===== config.mk =====
export PLATFORM = asap7
export DESIGN_NAME = sudoku_cmd_exec_flat
export DESIGN_NICKNAME = d
export VERILOG_FILES = /design/src/rtl/sudoku_pkg.sv /design/src/rtl/sudoku_cmd_exec_if.sv /design/src/rtl/sudoku_cmd_fifo.sv /design/src/rtl/sudoku_cmd_exec.sv /design/src/flat_wrapper.sv
export SDC_FILE = /design/constraint.sdc
export NUM_CORES = 1
export LEC_CHECK = 0
export BUFFER_PORTS_ARGS = -buffer_cell BUFx4_ASAP7_75t_R
export CAP_MARGIN = 20
export CELL_PAD_IN_SITES_DETAIL_PLACEMENT = 0
export CELL_PAD_IN_SITES_GLOBAL_PLACEMENT = 1
export CORE_MARGIN = 1.5
export CORE_UTILIZATION = 40
export CORNER = TC
export DETAILED_ROUTE_END_ITERATION = 12
export PLACE_DENSITY_LB_ADDON = 0.1
export SYNTH_ARGS = -nofsm -noshare
export SYNTH_HDL_FRONTEND = slang
export SYNTH_SLANG_ARGS = --single-unit

===== constraint.sdc =====
# times in ps, capacitances in fF
create_clock -name clk -period 670 [get_ports clk]
set_input_delay 0 -clock clk [delete_from_list [all_inputs] [get_ports clk]]
set_output_delay 0 -clock clk [all_outputs]
set_load 10 [all_outputs]

===== src/rtl/sudoku_pkg.sv =====
// Shared types for the sudoku command executor: grid constants, FSM states,
// the buffered command entry and the cell-index helper.
package sudoku_pkg;

  localparam int GRID_N = 9;
  localparam int CELLS  = 81;

  typedef enum logic [2:0] {
    ST_SCAN,
    ST_IDLE,
    ST_EXEC,
    ST_ADDR,
    ST_CHECK
  } state_t;

  typedef struct packed {
    logic       up;
    logic       down;
    logic       left;
    logic       right;
    logic [3:0] number;
  } cmd_t;

  // y*9+x as (y<<3)+y+x; always fits in 7 bits for an on-grid cursor
  function automatic logic [6:0] cell_index(logic [3:0] x, logic [3:0] y);
    logic [6:0] y7;
    y7 = {3'b000, y};
    return (y7 << 3) + y7 + {3'b000, x};
  endfunction

endpackage


===== src/rtl/sudoku_cmd_exec_if.sv =====
// Command strobe, cell RAM port and status bundle of the sudoku command executor.
interface sudoku_cmd_exec_if;
  logic       cmd_up;
  logic       cmd_down;
  logic       cmd_left;
  logic       cmd_right;
  logic [3:0] cmd_number;
  logic       cmd_valid;
  logic       cmd_drop;
  logic       cmd_err;

  logic [6:0] cell_addr;
  logic [3:0] cell_rdata;
  logic       cell_fixed;
  logic       cell_we;
  logic [3:0] cell_wdata;

  logic [3:0] cur_x;
  logic [3:0] cur_y;
  logic [3:0] cur_val;
  logic [6:0] filled_count;
  logic       grid_full;
  logic       ready;
  logic       busy;

  modport slave (
    input  cmd_up, cmd_down, cmd_left, cmd_right, cmd_number, cmd_valid,
    input  cell_rdata, cell_fixed,
    output cmd_drop, cmd_err, cell_addr, cell_we, cell_wdata,
    output cur_x, cur_y, cur_val, filled_count, grid_full, ready, busy
  );

  modport master (
    output cmd_up, cmd_down, cmd_left, cmd_right, cmd_number, cmd_valid,
    output cell_rdata, cell_fixed,
    input  cmd_drop, cmd_err, cell_addr, cell_we, cell_wdata,
    input  cur_x, cur_y, cur_val, filled_count, grid_full, ready, busy
  );
endinterface


===== src/rtl/sudoku_cmd_fifo.sv =====
// Command buffer: power-of-two circular FIFO with fall-through head read.
module sudoku_cmd_fifo
  import sudoku_pkg::*;
#(
  parameter int FIFO_DEPTH = 4
) (
  input  logic                          clk,
  input  logic                          reset,
  input  logic                          i_push,
  input  logic                          i_pop,
  input  cmd_t                          i_data,
  output cmd_t                          o_data,
  output logic                          o_full,
  output logic                          o_empty,
  output logic [$clog2(FIFO_DEPTH):0]   o_count
);

  localparam int AW = $clog2(FIFO_DEPTH);

  cmd_t            r_mem [FIFO_DEPTH];
  logic [AW-1:0]   r_wptr;
  logic [AW-1:0]   r_rptr;
  logic [AW:0]     r_count;
  logic            w_push;
  logic            w_pop;

  assign o_full  = (r_count == (AW+1)'(FIFO_DEPTH));
  assign o_empty = (r_count == '0);
  assign o_count = r_count;
  assign o_data  = r_mem[r_rptr];

  // A full FIFO refuses the push even when a pop frees a slot this cycle
  assign w_push = i_push && !o_full;
  assign w_pop  = i_pop && !o_empty;

  always_ff @(posedge clk) begin
    if (reset) begin
      r_wptr  <= '0;
      r_rptr  <= '0;
      r_count <= '0;
    end else begin
      if (w_push) r_wptr <= r_wptr + AW'(1);
      if (w_pop)  r_rptr <= r_rptr + AW'(1);
      case ({w_push, w_pop})
        2'b10:   r_count <= r_count + (AW+1)'(1);
        2'b01:   r_count <= r_count - (AW+1)'(1);
        default: r_count <= r_count;
      endcase
    end
  end

  always_ff @(posedge clk) begin
    if (w_push) r_mem[r_wptr] <= i_data;
  end

endmodule


===== src/rtl/sudoku_cmd_exec.sv =====
// Sudoku cursor/command executor: scans the grid after reset, then executes
// buffered move/write commands through the synchronous cell RAM port.
module sudoku_cmd_exec
  import sudoku_pkg::*;
#(
  parameter int FIFO_DEPTH = 4
) (
  input  logic               clk,
  input  logic               reset,
  sudoku_cmd_exec_if.slave   bus
);

  localparam int         CW        = $clog2(FIFO_DEPTH) + 1;
  localparam logic [6:0] N_CELLS   = 7'(CELLS);
  localparam logic [6:0] LAST_CELL = 7'(CELLS - 1);
  localparam logic [3:0] MAX_POS   = 4'(GRID_N - 1);

  state_t          r_state;
  state_t          w_next;
  logic [6:0]      r_scan_cnt;
  logic [6:0]      r_filled;
  logic [3:0]      r_x;
  logic [3:0]      r_y;
  logic [3:0]      r_val;
  logic            r_ready;
  cmd_t            r_cmd;
  cmd_t            w_cmd_in;
  cmd_t            w_cmd_head;
  logic            w_full;
  logic            w_empty;
  logic            w_push;
  logic            w_pop;
  logic [CW-1:0]   w_count;
  logic            w_is_move;
  logic            w_illegal;
  logic            w_write_ok;
  logic            w_in_check;

  function automatic logic [3:0] wrap_dec(logic [3:0] v);
    return (v == 4'd0) ? MAX_POS : v - 4'd1;
  endfunction

  function automatic logic [3:0] wrap_inc(logic [3:0] v);
    return (v == MAX_POS) ? 4'd0 : v + 4'd1;
  endfunction

  // Count tracks zero<->non-zero transitions only, clamped to the grid size
  function automatic logic [6:0] adj_filled(logic [6:0] cnt, logic [3:0] old_v,
                                            logic [3:0] new_v);
    if (old_v == 4'd0 && new_v != 4'd0 && cnt < N_CELLS) return cnt + 7'd1;
    if (old_v != 4'd0 && new_v == 4'd0 && cnt != 7'd0) return cnt - 7'd1;
    return cnt;
  endfunction

  assign w_cmd_in = {bus.cmd_up, bus.cmd_down, bus.cmd_left, bus.cmd_right,
                     bus.cmd_number};
  assign w_push   = bus.cmd_valid;
  assign w_pop    = (r_state == ST_IDLE) && !w_empty;

  sudoku_cmd_fifo #(.FIFO_DEPTH(FIFO_DEPTH)) u_fifo (
    .clk     (clk),
    .reset   (reset),
    .i_push  (w_push),
    .i_pop   (w_pop),
    .i_data  (w_cmd_in),
    .o_data  (w_cmd_head),
    .o_full  (w_full),
    .o_empty (w_empty),
    .o_count (w_count)
  );

  assign w_is_move  = r_cmd.up || r_cmd.down || r_cmd.left || r_cmd.right;
  assign w_illegal  = (r_cmd.number > 4'd9);
  assign w_in_check = (r_state == ST_CHECK);
  assign w_write_ok = w_in_check && !w_is_move && !bus.cell_fixed && !w_illegal;

  assign bus.cell_addr    = (r_state == ST_SCAN)
                            ? ((r_scan_cnt > LAST_CELL) ? LAST_CELL : r_scan_cnt)
                            : cell_index(r_x, r_y);
  assign bus.cell_we      = w_write_ok && !reset;
  assign bus.cell_wdata   = r_cmd.number;
  assign bus.cmd_err      = w_in_check && !w_is_move && !bus.cell_fixed && w_illegal
                            && !reset;
  assign bus.cmd_drop     = bus.cmd_valid && w_full && !reset;
  assign bus.cur_x        = r_x;
  assign bus.cur_y        = r_y;
  assign bus.cur_val      = r_val;
  assign bus.filled_count = r_filled;
  assign bus.grid_full    = (r_filled == N_CELLS);
  assign bus.ready        = r_ready;
  assign bus.busy         = (r_state != ST_IDLE);

  always_comb begin
    w_next = r_state;
    case (r_state)
      ST_SCAN:  if (r_scan_cnt == N_CELLS) w_next = ST_IDLE;
      ST_IDLE:  if (w_count != '0) w_next = ST_EXEC;
      ST_EXEC:  w_next = ST_ADDR;
      ST_ADDR:  w_next = ST_CHECK;
      ST_CHECK: w_next = ST_IDLE;
      default:  w_next = ST_SCAN;
    endcase
  end

  // Scan data for address n arrives while the counter reads n+1
  always_ff @(posedge clk) begin
    if (reset) begin
      r_state    <= ST_SCAN;
      r_scan_cnt <= '0;
      r_x        <= '0;
      r_y        <= '0;
      r_val      <= '0;
      r_filled   <= '0;
      r_ready    <= 1'b0;
    end else begin
      r_state <= w_next;
      case (r_state)
        ST_SCAN: begin
          r_scan_cnt <= r_scan_cnt + 7'd1;
          if (r_scan_cnt != 7'd0 && bus.cell_rdata != 4'd0) r_filled <= r_filled + 7'd1;
          if (r_scan_cnt == 7'd1) r_val <= bus.cell_rdata;
          if (r_scan_cnt == N_CELLS) r_ready <= 1'b1;
        end
        ST_EXEC: begin
          if (r_cmd.up)         r_y <= wrap_dec(r_y);
          else if (r_cmd.down)  r_y <= wrap_inc(r_y);
          else if (r_cmd.left)  r_x <= wrap_dec(r_x);
          else if (r_cmd.right) r_x <= wrap_inc(r_x);
        end
        ST_CHECK: begin
          if (w_write_ok) begin
            r_val    <= r_cmd.number;
            r_filled <= adj_filled(r_filled, bus.cell_rdata, r_cmd.number);
          end else begin
            r_val <= bus.cell_rdata;
          end
        end
        default: ;
      endcase
    end
  end

  always_ff @(posedge clk) begin
    if (w_pop) r_cmd <= w_cmd_head;
  end

endmodule


===== src/flat_wrapper.sv =====
// flat-port wrapper written by rule: the top's interface ports become plain ports
module sudoku_cmd_exec_flat import sudoku_pkg::*;
#(
  parameter int FIFO_DEPTH = 4
)
  (clk, reset, bus_cmd_up, bus_cmd_down, bus_cmd_left, bus_cmd_right, bus_cmd_number, bus_cmd_valid, bus_cell_rdata, bus_cell_fixed, bus_cmd_drop, bus_cmd_err, bus_cell_addr, bus_cell_we, bus_cell_wdata, bus_cur_x, bus_cur_y, bus_cur_val, bus_filled_count, bus_grid_full, bus_ready, bus_busy);
  sudoku_cmd_exec_if bus_i ();
  input  logic clk;
  input  logic reset;
  input wire logic [$bits(bus_i.cmd_up)-1:0] bus_cmd_up;
  input wire logic [$bits(bus_i.cmd_down)-1:0] bus_cmd_down;
  input wire logic [$bits(bus_i.cmd_left)-1:0] bus_cmd_left;
  input wire logic [$bits(bus_i.cmd_right)-1:0] bus_cmd_right;
  input wire logic [$bits(bus_i.cmd_number)-1:0] bus_cmd_number;
  input wire logic [$bits(bus_i.cmd_valid)-1:0] bus_cmd_valid;
  input wire logic [$bits(bus_i.cell_rdata)-1:0] bus_cell_rdata;
  input wire logic [$bits(bus_i.cell_fixed)-1:0] bus_cell_fixed;
  output wire logic [$bits(bus_i.cmd_drop)-1:0] bus_cmd_drop;
  output wire logic [$bits(bus_i.cmd_err)-1:0] bus_cmd_err;
  output wire logic [$bits(bus_i.cell_addr)-1:0] bus_cell_addr;
  output wire logic [$bits(bus_i.cell_we)-1:0] bus_cell_we;
  output wire logic [$bits(bus_i.cell_wdata)-1:0] bus_cell_wdata;
  output wire logic [$bits(bus_i.cur_x)-1:0] bus_cur_x;
  output wire logic [$bits(bus_i.cur_y)-1:0] bus_cur_y;
  output wire logic [$bits(bus_i.cur_val)-1:0] bus_cur_val;
  output wire logic [$bits(bus_i.filled_count)-1:0] bus_filled_count;
  output wire logic [$bits(bus_i.grid_full)-1:0] bus_grid_full;
  output wire logic [$bits(bus_i.ready)-1:0] bus_ready;
  output wire logic [$bits(bus_i.busy)-1:0] bus_busy;
  assign bus_i.cmd_up = bus_cmd_up;
  assign bus_i.cmd_down = bus_cmd_down;
  assign bus_i.cmd_left = bus_cmd_left;
  assign bus_i.cmd_right = bus_cmd_right;
  assign bus_i.cmd_number = bus_cmd_number;
  assign bus_i.cmd_valid = bus_cmd_valid;
  assign bus_i.cell_rdata = bus_cell_rdata;
  assign bus_i.cell_fixed = bus_cell_fixed;
  assign bus_cmd_drop = bus_i.cmd_drop;
  assign bus_cmd_err = bus_i.cmd_err;
  assign bus_cell_addr = bus_i.cell_addr;
  assign bus_cell_we = bus_i.cell_we;
  assign bus_cell_wdata = bus_i.cell_wdata;
  assign bus_cur_x = bus_i.cur_x;
  assign bus_cur_y = bus_i.cur_y;
  assign bus_cur_val = bus_i.cur_val;
  assign bus_filled_count = bus_i.filled_count;
  assign bus_grid_full = bus_i.grid_full;
  assign bus_ready = bus_i.ready;
  assign bus_busy = bus_i.busy;
  sudoku_cmd_exec #(.FIFO_DEPTH(FIFO_DEPTH)) u_core (.clk(clk), .reset(reset), .bus(bus_i));
endmodule

# Word level (Yosys, flattened, before mapping)
# Memories as Yosys holds them, arrays and structs flattened. A register that Yosys moved wholly into a read port is not among the register bits.
# Index checks and enable logic that the tools add are counted.
totals:
  regBits: 37
  ram_bits: 32
  in_bits: 16
  out_inout_bits: 36
  word_cells: 129
  n_memories: 1
classes:
  n_addsub: 13
  n_lt_le_gt_ge: 3
  n_eq_ne: 19
  muxes: 35
  bitwise: 2
  reduce_logical: 46
memory_table:
  columns: ["memory", "depth", "word_bits", "rd", "rd_ports_with_merged_regs", "wr", "line", "rtl"]
  rows:
  - ["u_core.u_fifo.r_mem", 4, 8, 1, 1, 1, "sudoku_cmd_fifo.sv:20", "cmd_t r_mem [FIFO_DEPTH];"]
op_table:
  columns: ["operator", "n"]
  rows:
  - ["7-bit 2-to-1 mux", 8]
  - ["4-bit 2-to-1 mux", 10]
  - ["1-bit logical AND", 16]
  - ["4-bit logical NOT", 4]
  - ["3-bit one-hot mux with 5 select lines", 1]
  - ["7-bit by 1-bit adder with 7-bit output, second input constant", 2]
  - ["7-bit by 4-bit adder with 7-bit output", 2]
  - ["7-bit equality test, second input constant", 2]
  - ["7-bit one-hot mux with 2 select lines", 1]
  - ["7-bit nonzero test", 2]
  - ["1-bit 2-to-1 mux", 11]
  - ["4-bit by 1-bit adder with 4-bit output, second input constant", 2]
  - ["4-bit equality test, second input constant", 2]
  - ["2-bit inequality test, second input constant", 4]
  - ["4-bit one-hot mux with 2 select lines", 1]
  - ["2-bit AND reduction", 4]
  - ["4-bit AND reduction", 2]
  - ["2-bit nonzero test", 4]
  - ["4-bit nonzero test", 2]
  - ["4-bit by 1-bit subtractor with 4-bit output, second input constant", 2]
  - ["7-bit by 1-bit equality test with 1-bit output, second input constant", 1]
  - ["7-bit greater-than comparator, second input constant", 1]
  - ["7-bit < comparator, second input constant", 1]
  - ["7-bit by 1-bit subtractor with 7-bit output, second input constant", 1]
  - ["other kinds (19)", 32]

# Depth between registers and ports, before layout
# Gate-level depths: netlist (run 1).
depth:
  depth_word: 18
  mapped_depth: 10
  ltp_nobuf: 9

# Hierarchy
# Synthesis (run 1) repeated with hierarchy kept, for this count alone.
hier_totals:
  hier_cells: 569
  hier_area_um2: 69.765
by_module_without_submodules:
  columns: ["mod", "instances", "cells_per_inst", "area_each_um2", "seq_area_each_um2"]
  rows:
  - ["sudoku_cmd_exec", 1, 342, 41.028, 11.081]
  - ["sudoku_cmd_fifo", 1, 227, 28.737, 11.956]

# Worst setup path after synthesis (run 1)
# OpenSTA, ideal clock, no wires.
synth_timing:
  kind: "reg2out"
  from: "register u_core.r_y[1] (netlist: u_core.bus.cur_y[1])"
  to: "output port bus_cell_addr[6]"
  arrival_time_ps: 346.4
  required_time_ps: 670.0
  path_slack_ps: 323.6
  stages_incl_launch_ff: 11
  n_path_buf: 1
  path_cell_list: "DFFHQNx1 BUFx2 XNOR2x2 NOR2x1 FAx1 INVx1 MAJx2 MAJx2 AND2x2 XNOR2x2 AO21x1"
synth_via:
  elab_chain_cells: 3
synth_rtl:
  columns: ["item", "line", "rtl"]
  rows:
  - ["from (decl)", "sudoku_cmd_exec.sv:23", "logic [3:0] r_y;"]
  - ["from (signal assigned)", "sudoku_cmd_exec.sv:125", "if (r_cmd.up) r_y <= wrap_dec(r_y);"]
  - ["from (signal assigned)", "sudoku_cmd_exec.sv:126", "else if (r_cmd.down) r_y <= wrap_inc(r_y);"]
  - ["7-bit by 4-bit adder with 7-bit output (2 in a row)", "sudoku_pkg.sv:28", "return (y7 << 3) + y7 + {3'b000, x};"]
  - ["7-bit 2-to-1 mux", "sudoku_cmd_exec.sv:78", "? ((r_scan_cnt > LAST_CELL) ? LAST_CELL : r_scan_cnt)"]
  - ["to (decl)", "flat_wrapper.sv:20", "output wire logic [$bits(bus_i.cell_addr)-1:0] bus_cell_addr;"]
# Every way passes these cells.

# Worst setup path after layout (run 1)
layout_timing:
  from: "register u_core.r_y[0] (netlist: u_core.bus.cur_y[0])"
  to: "output port bus_cell_addr[6]"
# The elaborated chain is that of the path after synthesis.

==> results of run 1 <==
## logic make-up (layout without fill, tap and decap cells)
logic type	after synthesis	after routing	share of synthesized area (%)
simple gates	201	201	28.3
compound gates	131	131	21.4
buf+inv	101	164	9.60
flops	77	77	33.7
xor+xnor	24	24	5.79
fa+ha+maj	5	5	1.20
## state kept, by name (all words and copies together) (netlist names), 3 cells and up
name,count
u_core.r_cmd,4
u_core.bus.cur_val,4
u_core.bus.cell_wdata,4
u_core.bus.cur_y,4
u_core.bus.filled_count,7
u_core.u_fifo.o_count,3
u_core.u_fifo.r_mem,32
u_core.bus.cur_x,4
u_core.r_scan_cnt,7
u_core.r_state,3
## cells in the final DEF (no fill, tap or decap), drive strengths merged
cell,synthesis,routed
AND2,24,24
NOR3,1,1
OR3,18,18
OA21,15,15
NAND3,4,4
OA222,1,1
DFFHQN,77,77
XOR2,7,7
CKINVDC,0,2
MAJ,3,3
AO21,54,54
OR4,8,8
BUF,46,107
AND4,15,15
OR5,2,2
AOI211,1,1
NOR2,53,53
AO211,1,1
OA31,1,1
AO221,7,7
AO32,4,4
OR2,4,4
AND5,6,6
OA211,14,14
OA22,1,1
NAND2,37,37
AND3,29,29
INV,55,55
AOI21,17,17
FA,2,2
XNOR2,17,17
OAI21,8,8
OAI22,5,5
AOI22,2,2
## metal layers
| metal | share of wire [%] | vias to the layer above | wire, um |
|---|---|---|---|
| M7 | 0 | - | 0 |
| M6 | 0 | 0 | 0 |
| M5 | 3.3 | 2 | 42 |
| M4 | 5.3 | 40 | 68 |
| M3 | 51 | 153 | 649 |
| M2 | 41 | 2556 | 519 |
| M1 | - | 1935 | - |
## stage by stage
| stage | utilization [%] | cells | area (um2) | worst slack (ps) |
|---|---|---|---|---|
| finish | 47.1 | 696 | 76.8 | 207 |
| CTS | 47.1 | 696 | 76.8 | 205 |
| global placement | 43.4 | 639 | 70.7 | 285 |
| floorplan | - | 539 | 66.7 | 324 |
| global route | 47.1 | 696 | 76.8 | 186 |
| detailed placement | 43.4 | 639 | 70.7 | 280 |
## final timing paths
path	startpoint	end	slack (ps)	cells past startpoint
worst max-delay path	u_core.bus.cur_y[0]$_SDFFE_PP0P_	bus_cell_addr[6]	207	7
worst min-delay path	reset	u_core.bus.filled_count[6]$_SDFFE_PP0P_	5	5
worst max register to register	u_core.r_cmd[7]$_DFFE_PP_	u_core.bus.filled_count[4]$_SDFFE_PP0P_	323	6
worst min register to register	u_core.r_cmd[4]$_DFFE_PP_	u_core.r_cmd[4]$_DFFE_PP_	58	1
## power breakdown
| part | leakage [uW] | internal [uW] | switching, uW |
|---|---|---|---|
| clock network | 0.00378 | 76.2 | 53.6 |
| logic | 0.0503 | 103 | 112 |
| registers | 0.0173 | 197 | 40.4 |
| total | 0.0714 | 376 | 206 |
## worst min-delay path, cell delays in order
cell and delay, ps:
BUFx2 13, BUFx2 16, BUFx4 23, NOR2x1 10, AO21x2 23
## cell type report
cell class	instances	area (um2)
Fill cell	895	86.3
Multi-Input combinational cell	361	37.8
Sequential cell	77	22.5
Timing Repair Buffer	93	8.28
Tap cell	94	2.74
Clock buffer	14	2.46
Inverter	55	2.42
Clock inverter	2	0.642
==> key figures, run 1 <==
Power and ir drop
  • Pwr Density: 7570 mW/mm2
  • Peak VDD IR: 2.15 mV
  • Leak pwr: 0.0714 uW
  • Total Power: 582 uW

Global route
  • Largest net degree at the start of global routing: 23
  • Vias in the first global route: 4359
  • Grt ovf: 0
  • GRT busiest layer: M3
  • All-layer global routing usage: 6.29%
  • M4 usage: 2.12%
  • M2 Use GR: 13.3%
  • GR Util M3: 13.3%
  • First-pass GRT wire length: 2.04 mm

Setup path
  • Critical Path, Cell by Cell: FAx1, MAJx2, MAJx2, AND2x2, XNOR2x2, AO21x1, BUFx4
  • CP Max Fanout: 14
  • Max stage delay on crit path: 110 ps
  • CP most frequent cell: MAJx2
  • Worst Path Required: 670 ps
  • Slowest cell on crit path: DFFHQNx1
  • CP Class: reg -> out
  • Worst Setup Start Kind: flip-flop
  • CP Data Arrival Time: 463 ps
  • CP delay by family, top: adder cells
  • CP Buf/Inv Count: 1
  • Crit end category: primary output

Timing
  • RSZ-0062 raised after global routing: no
  • Relative slew slack: 42.2%
  • Tightest Pin Transition: 185 ps
  • Max-slew violations: 0
  • Finish-stage setup viols: 0
  • Final Critical Period: 463 ps
  • Final Hold Viols: 0
  • Max Fclk: 2160 MHz
  • Tcrit/Tclk final: 69.0%
  • Final setup skew: 3.69 ps
  • Setup TNS: 0 ps
  • Hold Slack: 4.53 ps

Yosys
  • Synth warnings: 1
  • Cell with the most instances after synthesis: DFFHQNx1
  • FFs w/ async S/R, synth: 0%
  • Mapped Cells: 539
  • Part of the Yosys area used for sequential elements: 33.7%
  • Largest cells by area after synthesis: DFFHQNx1 34%, AO21x1 7.0%, NOR2x1 7.0%
  • Flops & latches, synth: 77
  • Synthesized area: 66.7 um2
  • Share of the synthesized area in the top cell type: 33.7%
  • Syn Area/Cell: 0.124 um2
  • Syn Nets: 557
  • Most frequent cells after synthesis: 77 x DFFHQNx1, 54 x INVx1, 53 x AO21x1, 53 x NOR2x1, 37 x NAND2x1
  • Largest area contributor in the netlist: DFFHQNx1
  • Top_reg_cell synth: DFFHQNx1
  • Netlist cell types: 43

Clock network
  • Post-CTS setup buffer count: 0
  • Clock buffer depth: 2
  • CTS tree: done
  • Num CTS Buffers: 9
  • Worst skew pair latency: 65 ps
  • Hold_buf cts: 41
  • H-tree depth: 3
  • Post_cts resized: 0
  • Clk sinks: 77
  • Root buffer cell: BUFx4
  • Reg clk slew, reported paths: 26 ps

Detailed routing
  • Antenna viol nets, final: 0
  • Drt first pass iters: 4
  • Starting DRT DRC Count: 106
  • DRC Markers: 0
  • Vias per cell: 6.73
  • DRT Wirelength: 1.28 mm
  • DR WL/cell: 1.84 um
  • Vias: 4686

Floorplan
  • I/O pin cnt: 52
  • Die width: 15.9 um
  • Placeable Area: 163 um2
  • Area of the die: 253 um2
  • Starting Density: 40.9%
  • Rows: 47
  • Die Y: 15.9 um

Placed design
  • Final HPWL DP: 919 um
  • IO buf count: 51
  • Gp weighted congestion: 0.531

Finish
  • Net count, final: 615
  • Ant diodes: 0
  • Layout area overhead: 15.2%
  • Share of cells above drive strength 1: 34.1%

Run
  • Max-cap viol count: 0

Run status
  • Status: finished clean

Min path
  • Hold Crit Class: in -> reg
Power figures use the tool's default switching activity.
==> inputs of run 2 (changes only) <==
==> constraint.sdc (replaced) <==
# times in ps, capacitances in fF
create_clock -name clk -period 400 [get_ports clk]
set_input_delay 0 -clock clk [delete_from_list [all_inputs] [get_ports clk]]
set_output_delay 0 -clock clk [all_outputs]
set_load 10 [all_outputs]
==> run 2 against run 1 <==
Clock skew up 0.67 ps. Global-route usage up 0.13 points. Non-clock buffer count up 17. Hold slack worse by 0.18 ps. Utilization up 0.46 points. Routed wire length up 1.6%. Setup slack worse by 190 ps. Flip-flop and latch count unchanged. Die area unchanged. Largest power group unchanged.
==> key figures, run 2 (synthesis gave the netlist of run 1 again) <==
Run status
  • Status: finished clean

Setup path
  • CP Data Arrival Time: 386 ps (-77 ps)
  • Worst Setup Start Kind: flip-flop
  • CP most frequent cell: MAJx2
  • Worst Path Required: 400 ps (-270 ps)
  • CP Buf/Inv Count: 2 (+1)
  • CP delay by family, top: adder cells
  • Slowest cell on crit path: DFFHQNx1
  • Critical Path, Cell by Cell: OR2x2, NOR2x1, FAx1, INVx1, MAJx2, MAJx2, AND2x2, XNOR2x2, AO21x1, BUFx6f
  • Crit end category: primary output
  • Max stage delay on crit path: 71 ps (-39 ps)
  • CP Max Fanout: 4 (-10)
  • CP Class: reg -> out

Finish
  • Ant diodes: 0 (unchanged)
  • Commonest cells after routing, fill and taps aside: 75 x DFFHQNx1, 59 x BUFx4, 54 x INVx1
  • Max reg flops: 32 (unchanged)
  • Most common cell after layout, fill and taps aside: DFFHQNx1
  • Register bank with the most flops: u_core.u_fifo.r_mem
  • Net count, final: 632 (+2.8%)
  • Share of cells above drive strength 1: 36.2% (+2.1 points)
  • Fin area: 77.6 um2 (+0.97%)
  • Post-Layout Cell Count: 713 (+2.4%)
  • Layout area overhead: 16.3%

Floorplan
  • Die width: 15.9 um (unchanged)
  • Area of the die: 253 um2 (unchanged)
  • Placeable Area: 163 um2 (unchanged)
  • Rows: 47 (unchanged)
  • I/O pin cnt: 52 (unchanged)
  • Die Y: 15.9 um (unchanged)
  • Starting Density: 40.9% (unchanged)

Detailed routing
  • M3 routed WL: 648 um (-0.15%)
  • Vias per cell: 6.61 (-1.9%)
  • Starting DRT DRC Count: 148 (+40%)
  • Vias: 4711 (+0.53%)
  • DRT M2 WL: 536 um (+3.3%)
  • Drt first pass iters: 3 (-1)
  • Antenna viol nets, final: 0 (unchanged)
  • DRT Wirelength: 1.30 mm (+1.6%)
  • M4 Routed Length: 78 um (+15%)
  • DR WL/cell: 1.82 um (-0.86%)
  • DRC Markers: 0 (unchanged)

Timing
  • Final WS setup: 14.0 ps (-193 ps)
  • Tcrit/Tclk final: 96.5%
  • Final Critical Period: 386 ps
  • Setup TNS: 0 ps (unchanged)
  • Finish-stage setup viols: 0 (unchanged)
  • Relative slew slack: 53.0% (+11 points)
  • Hold Slack: 4.35 ps (-0.180 ps)
  • Max-slew violations: 0 (unchanged)
  • Final Hold Viols: 0 (unchanged)
  • Tightest Pin Transition: 150 ps (-34.7 ps)
  • Final setup skew: 4.36 ps (+0.675 ps)
  • Max Fclk: 2590 MHz

Global route
  • Largest net degree at the start of global routing: 20 (-13%)
  • Vias in the first global route: 4505 (+3.3%)
  • Grt ovf: 0 (unchanged)
  • First-pass GRT wire length: 2.12 mm (+3.7%)
  • All-layer global routing usage: 6.42% (+0.13 points)

Clock network
  • H-tree depth: 3 (unchanged)
  • Root buffer cell: BUFx4
  • Clock buffer depth: 2 (unchanged)
  • CTS tree: done
  • Worst skew pair latency: 66 ps (about the same)
  • Reg clk slew, reported paths: 27 ps (+2 ps)
  • Clk sinks: 77 (unchanged)
  • Num CTS Buffers: 9 (unchanged)

Placed design
  • IO buf count: 51 (unchanged)
  • Post-DP Area: 71.7 um2 (+1.4%)
  • Placed insts: 650 (+1.7%)
  • Final HPWL DP: 941 um (+2.4%)
  • Place WS: 45.4 ps (-235 ps)
  • Gp weighted congestion: 0.526 (-0.83%)

Run
  • Max-cap viol count: 0 (unchanged)

Power and ir drop
  • Pwr Density: 12100 mW/mm2 (+60%)
  • Leak pwr: 0.0740 uW (+3.6%)
  • Peak VDD IR: 3.03 mV (+41%)

Min path
  • Hold Crit Class: in -> reg
==> run 2: layout make-up <==
cell class,instances,area (um2)
Clock inverter,4,0.612
Clock buffer,12,1.68
Fill cell,886,85.5
Multi-Input combinational cell,361,37.8
Timing Repair Buffer,110,9.81
Inverter,55,2.42
Sequential cell,77,22.5
Tap cell,94,2.74
==> run 2: worst paths after layout <==
| kind | start | end | slack, ps | depth (start not counted) |
|---|---|---|---|---|
| setup reg to reg | u_core.r_state[2]$_SDFFE_PP0P_ | u_core.u_fifo.r_rptr[1]$_SDFFE_PP0P_ | 77 | 5 |
| hold reg to reg | u_core.r_cmd[4]$_DFFE_PP_ | u_core.r_cmd[4]$_DFFE_PP_ | 58 | 1 |
| hold / removal | reset | u_core.bus.filled_count[6]$_SDFFE_PP0P_ | 4 | 5 |
| setup / recovery | u_core.bus.cur_y[0]$_SDFFE_PP0P_ | bus_cell_addr[6] | 14 | 10 |
==> run 2: routing by layer <==
layer | vias up | GRT usage [%] | share of wire, %
M4 | 46 | 2.25 | 6.0
M2 | 2524 | 13.8 | 41
M1 | 1969 | - | -
M3 | 172 | 13.5 | 50
M6 | 0 | 0 | 0
M7 | - | 0 | 0
M5 | 0 | 1.47 | 2.8
==> run 2: repair_timing <==
action	CTS	global route
cloned	0	0
hold buffers	41	0
setup buffers	4	2
pin swaps	1	2
resized for setup	1	3
endpoints found under the hold margin	45	0
setup endpoints to repair	2	1
==> run 2: power breakdown <==
| part | internal, uW | switching [uW] |
|---|---|---|
| combinational | 178 | 198 |
| clock | 86.5 | 90.4 |
| sequential | 329 | 58.5 |
| total | 594 | 347 |
==> run 2: per-stage QoR <==
step	util [%]	power [uW]
floorplan	-	719
global placement	44.0	758
detailed placement	44.0	760
CTS	47.4	946
global route	47.6	974
finish	47.6	941
==> run 2: tightest hold or removal path: stages <==
cell	delay (ps)
BUFx2	13
BUFx2	15
BUFx4	24
NOR2x1	11
AO21x2	23
==> inputs of run 3 (changes only) <==
--- a/config.mk
+++ b/config.mk
@@ -14,6 +14,7 @@
 export CORNER = TC
 export DETAILED_ROUTE_END_ITERATION = 12
 export PLACE_DENSITY_LB_ADDON = 0.1
+export RECOVER_POWER = 100
 export SYNTH_ARGS = -nofsm -noshare
 export SYNTH_HDL_FRONTEND = slang
 export SYNTH_SLANG_ARGS = --single-unit
==> run 3 against run 2 <==
Clock-buffer cell count is the same. Sequential power about the same. Combinational power fell by 3%. Routed wire length rose by 0.38%. Global-route usage unchanged. Cell area down 1.4%. Non-clock buffer count did not move. Register-to-register slack worse by 5 ps. Largest power group unchanged.
==> key figures, run 3 (synthesis gave the netlist of run 1 again) <==
Run status
  • Status: finished clean

Timing
  • Relative slew slack: 53.0% (about the same)
  • Final setup skew: 4.24 ps (-0.119 ps)
  • Final Critical Period: 386 ps (+0.522 ps)
  • Max Fclk: 2590 MHz (-0.13%)
  • Finish-stage setup viols: 0 (unchanged)
  • Tcrit/Tclk final: 96.6% (+0.13 points)
  • Hold Slack: 4.46 ps (+0.113 ps)
  • Final Hold Viols: 0 (unchanged)
  • Final WS setup: 13.5 ps (-0.522 ps)
  • Tightest Pin Transition: 150 ps (-0.0146 ps)
  • Max-slew violations: 0 (unchanged)

Clock network
  • Reg clk slew, reported paths: 28 ps (about the same)
  • Worst skew pair latency: 66 ps (about the same)
  • Num CTS Buffers: 9 (unchanged)
  • CTS tree: done
  • Clock buffer depth: 2 (unchanged)
  • Root buffer cell: BUFx4
  • H-tree depth: 3 (unchanged)
  • Clk sinks: 77 (unchanged)

Placed design
  • IO buf count: 51 (unchanged)
  • Gp weighted congestion: 0.526 (unchanged)
  • Final HPWL DP: 941 um (unchanged)
  • Place WS: 45.4 ps (unchanged)
  • Placed insts: 650 (unchanged)

Setup path
  • Crit end category: primary output
  • CP Data Arrival Time: 386 ps (about the same)
  • CP Max Fanout: 4 (unchanged)
  • Worst Setup Start Kind: flip-flop
  • CP Class: reg -> out
  • Reg-to-reg setup timing slack: 72 ps (-5 ps)
  • Worst Path Required: 400 ps (about the same)

Global route
  • GR Util M3: 13.5% (unchanged)
  • Grt ovf: 0 (unchanged)
  • GRT busiest layer: M2
  • Largest net degree at the start of global routing: 20 (unchanged)
  • M4 usage: 2.25% (unchanged)
  • Vias in the first global route: 4505 (unchanged)
  • M2 Use GR: 13.8% (unchanged)
  • First-pass GRT wire length: 2.12 mm (unchanged)
  • All-layer global routing usage: 6.42% (unchanged)

Finish
  • Most common cell after layout, fill and taps aside: BUFx2
  • Post-Layout Cell Count: 713 (unchanged)
  • Commonest cells after routing, fill and taps aside: 78 x BUFx2, 76 x DFFHQNx1, 55 x INVx1
  • Layout area overhead: 14.6%
  • Share of cells above drive strength 1: 35.7% (-0.48 points)
  • Ant diodes: 0 (unchanged)
  • Max reg flops: 32 (unchanged)
  • Net count, final: 632 (unchanged)
  • Register bank with the most flops: u_core.u_fifo.r_mem

Power and ir drop
  • Leak pwr: 0.0708 uW (-4.4%)
  • Peak VDD IR: 3.02 mV (-0.57%)
  • Pwr Density: 12200 mW/mm2 (+0.19%)
  • Total Power: 929 uW (-1.3%)

Run
  • Max-cap viol count: 0 (unchanged)

Floorplan
  • I/O pin cnt: 52 (unchanged)
  • Area of the die: 253 um2 (unchanged)
  • Rows: 47 (unchanged)
  • Die Y: 15.9 um (unchanged)
  • Die width: 15.9 um (unchanged)
  • Placeable Area: 163 um2 (unchanged)
  • Starting Density: 40.9% (unchanged)

Detailed routing
  • Antenna viol nets, final: 0 (unchanged)
  • Vias: 4747 (+0.76%)
  • DRC Markers: 0 (unchanged)
  • Starting DRT DRC Count: 149 (+0.68%)
  • DRT Wirelength: 1.31 mm (+0.38%)
  • Vias per cell: 6.66 (+0.76%)
  • Drt first pass iters: 2 (-1)
  • DR WL/cell: 1.83 um (+0.38%)

Min path
  • Hold Crit Class: in -> reg
-- run 3: cell count changes in the layout (fill, tap and decap cells not counted) --
| cell | delta |
|---|---|
| BUFx2 | +37 |
| BUFx4 | -29 |
| BUFx3 | -8 |
| DFFHQNx1 | +1 |
| DFFHQNx2 | -1 |
| INVx1 | +1 |
| INVx2 | -1 |
| NAND3x1 | +1 |
| NAND3x2 | -1 |
-- run 3: path summary, 6_finish.rpt --
kind | startpoint | cells after the start | end
max | u_core.bus.cur_y[0]$_SDFFE_PP0P_ | 10 | bus_cell_addr[6]
min | reset | 5 | u_core.bus.filled_count[6]$_SDFFE_PP0P_
max reg2reg | u_core.r_state[1]$_SDFFE_PP0P_ | 7 | u_core.r_scan_cnt[6]$_SDFFE_PP0P_
min reg2reg | u_core.r_cmd[4]$_DFFE_PP_ | 1 | u_core.r_cmd[4]$_DFFE_PP_
-- run 3: worst max-delay path, stage by stage (launching register included) --
cell,delay [ps]
DFFHQNx1,71
OR2x2,35
NOR2x1,18
FAx1,29
INVx1,15
MAJx2,25
MAJx2,25
AND2x2,21
XNOR2x2,33
AO21x1,22
BUFx6f,24
-- run 3: through the flow --
stage               TNS, ps  cell area (um2)  utilization (%)
floorplan                 0             66.7                -
global placement          0             71.7             44.0
detailed placement        0             71.7             44.0
CTS                       0             77.3             47.4
global route         -0.735             76.5             46.9
finish                    0             76.5             46.9
-- run 3: layout make-up --
| type | instances | area [um2] |
|---|---|---|
| fill | 904 | 86.6 |
| multi-input combinational | 361 | 37.7 |
| sequential | 77 | 22.5 |
| timing repair buffer | 110 | 8.85 |
| tap | 94 | 2.74 |
| inverter | 55 | 2.41 |
| clock buffer | 12 | 1.68 |
| clock inverter | 4 | 0.612 |
-- run 3: repair_timing --
| action | 4_1_cts | 5_1_grt |
|---|---|---|
| pin swaps | 1 | 2 |
| endpoints found under the setup margin | 2 | 1 |
| setup buffers | 4 | 2 |
| resized for setup | 1 | 3 |
| hold buffers | 41 | 0 |
| hold endpoints to repair | 45 | 0 |
-- run 3: where the power goes --
part	internal (uW)	leakage (uW)	switching, uW	total (uW)
combinational	166	0.0507	198	365
clock	86.5	0.00273	90.5	177
sequential	329	0.0174	58.4	388
-- run 3: metal layers --
layer / share of wire [%] / wire length (um)
M2: 41 / 530
M7: 0 / 0
M3: 50 / 655
M5: 2.9 / 38
M6: 0 / 0
M4: 6.2 / 81
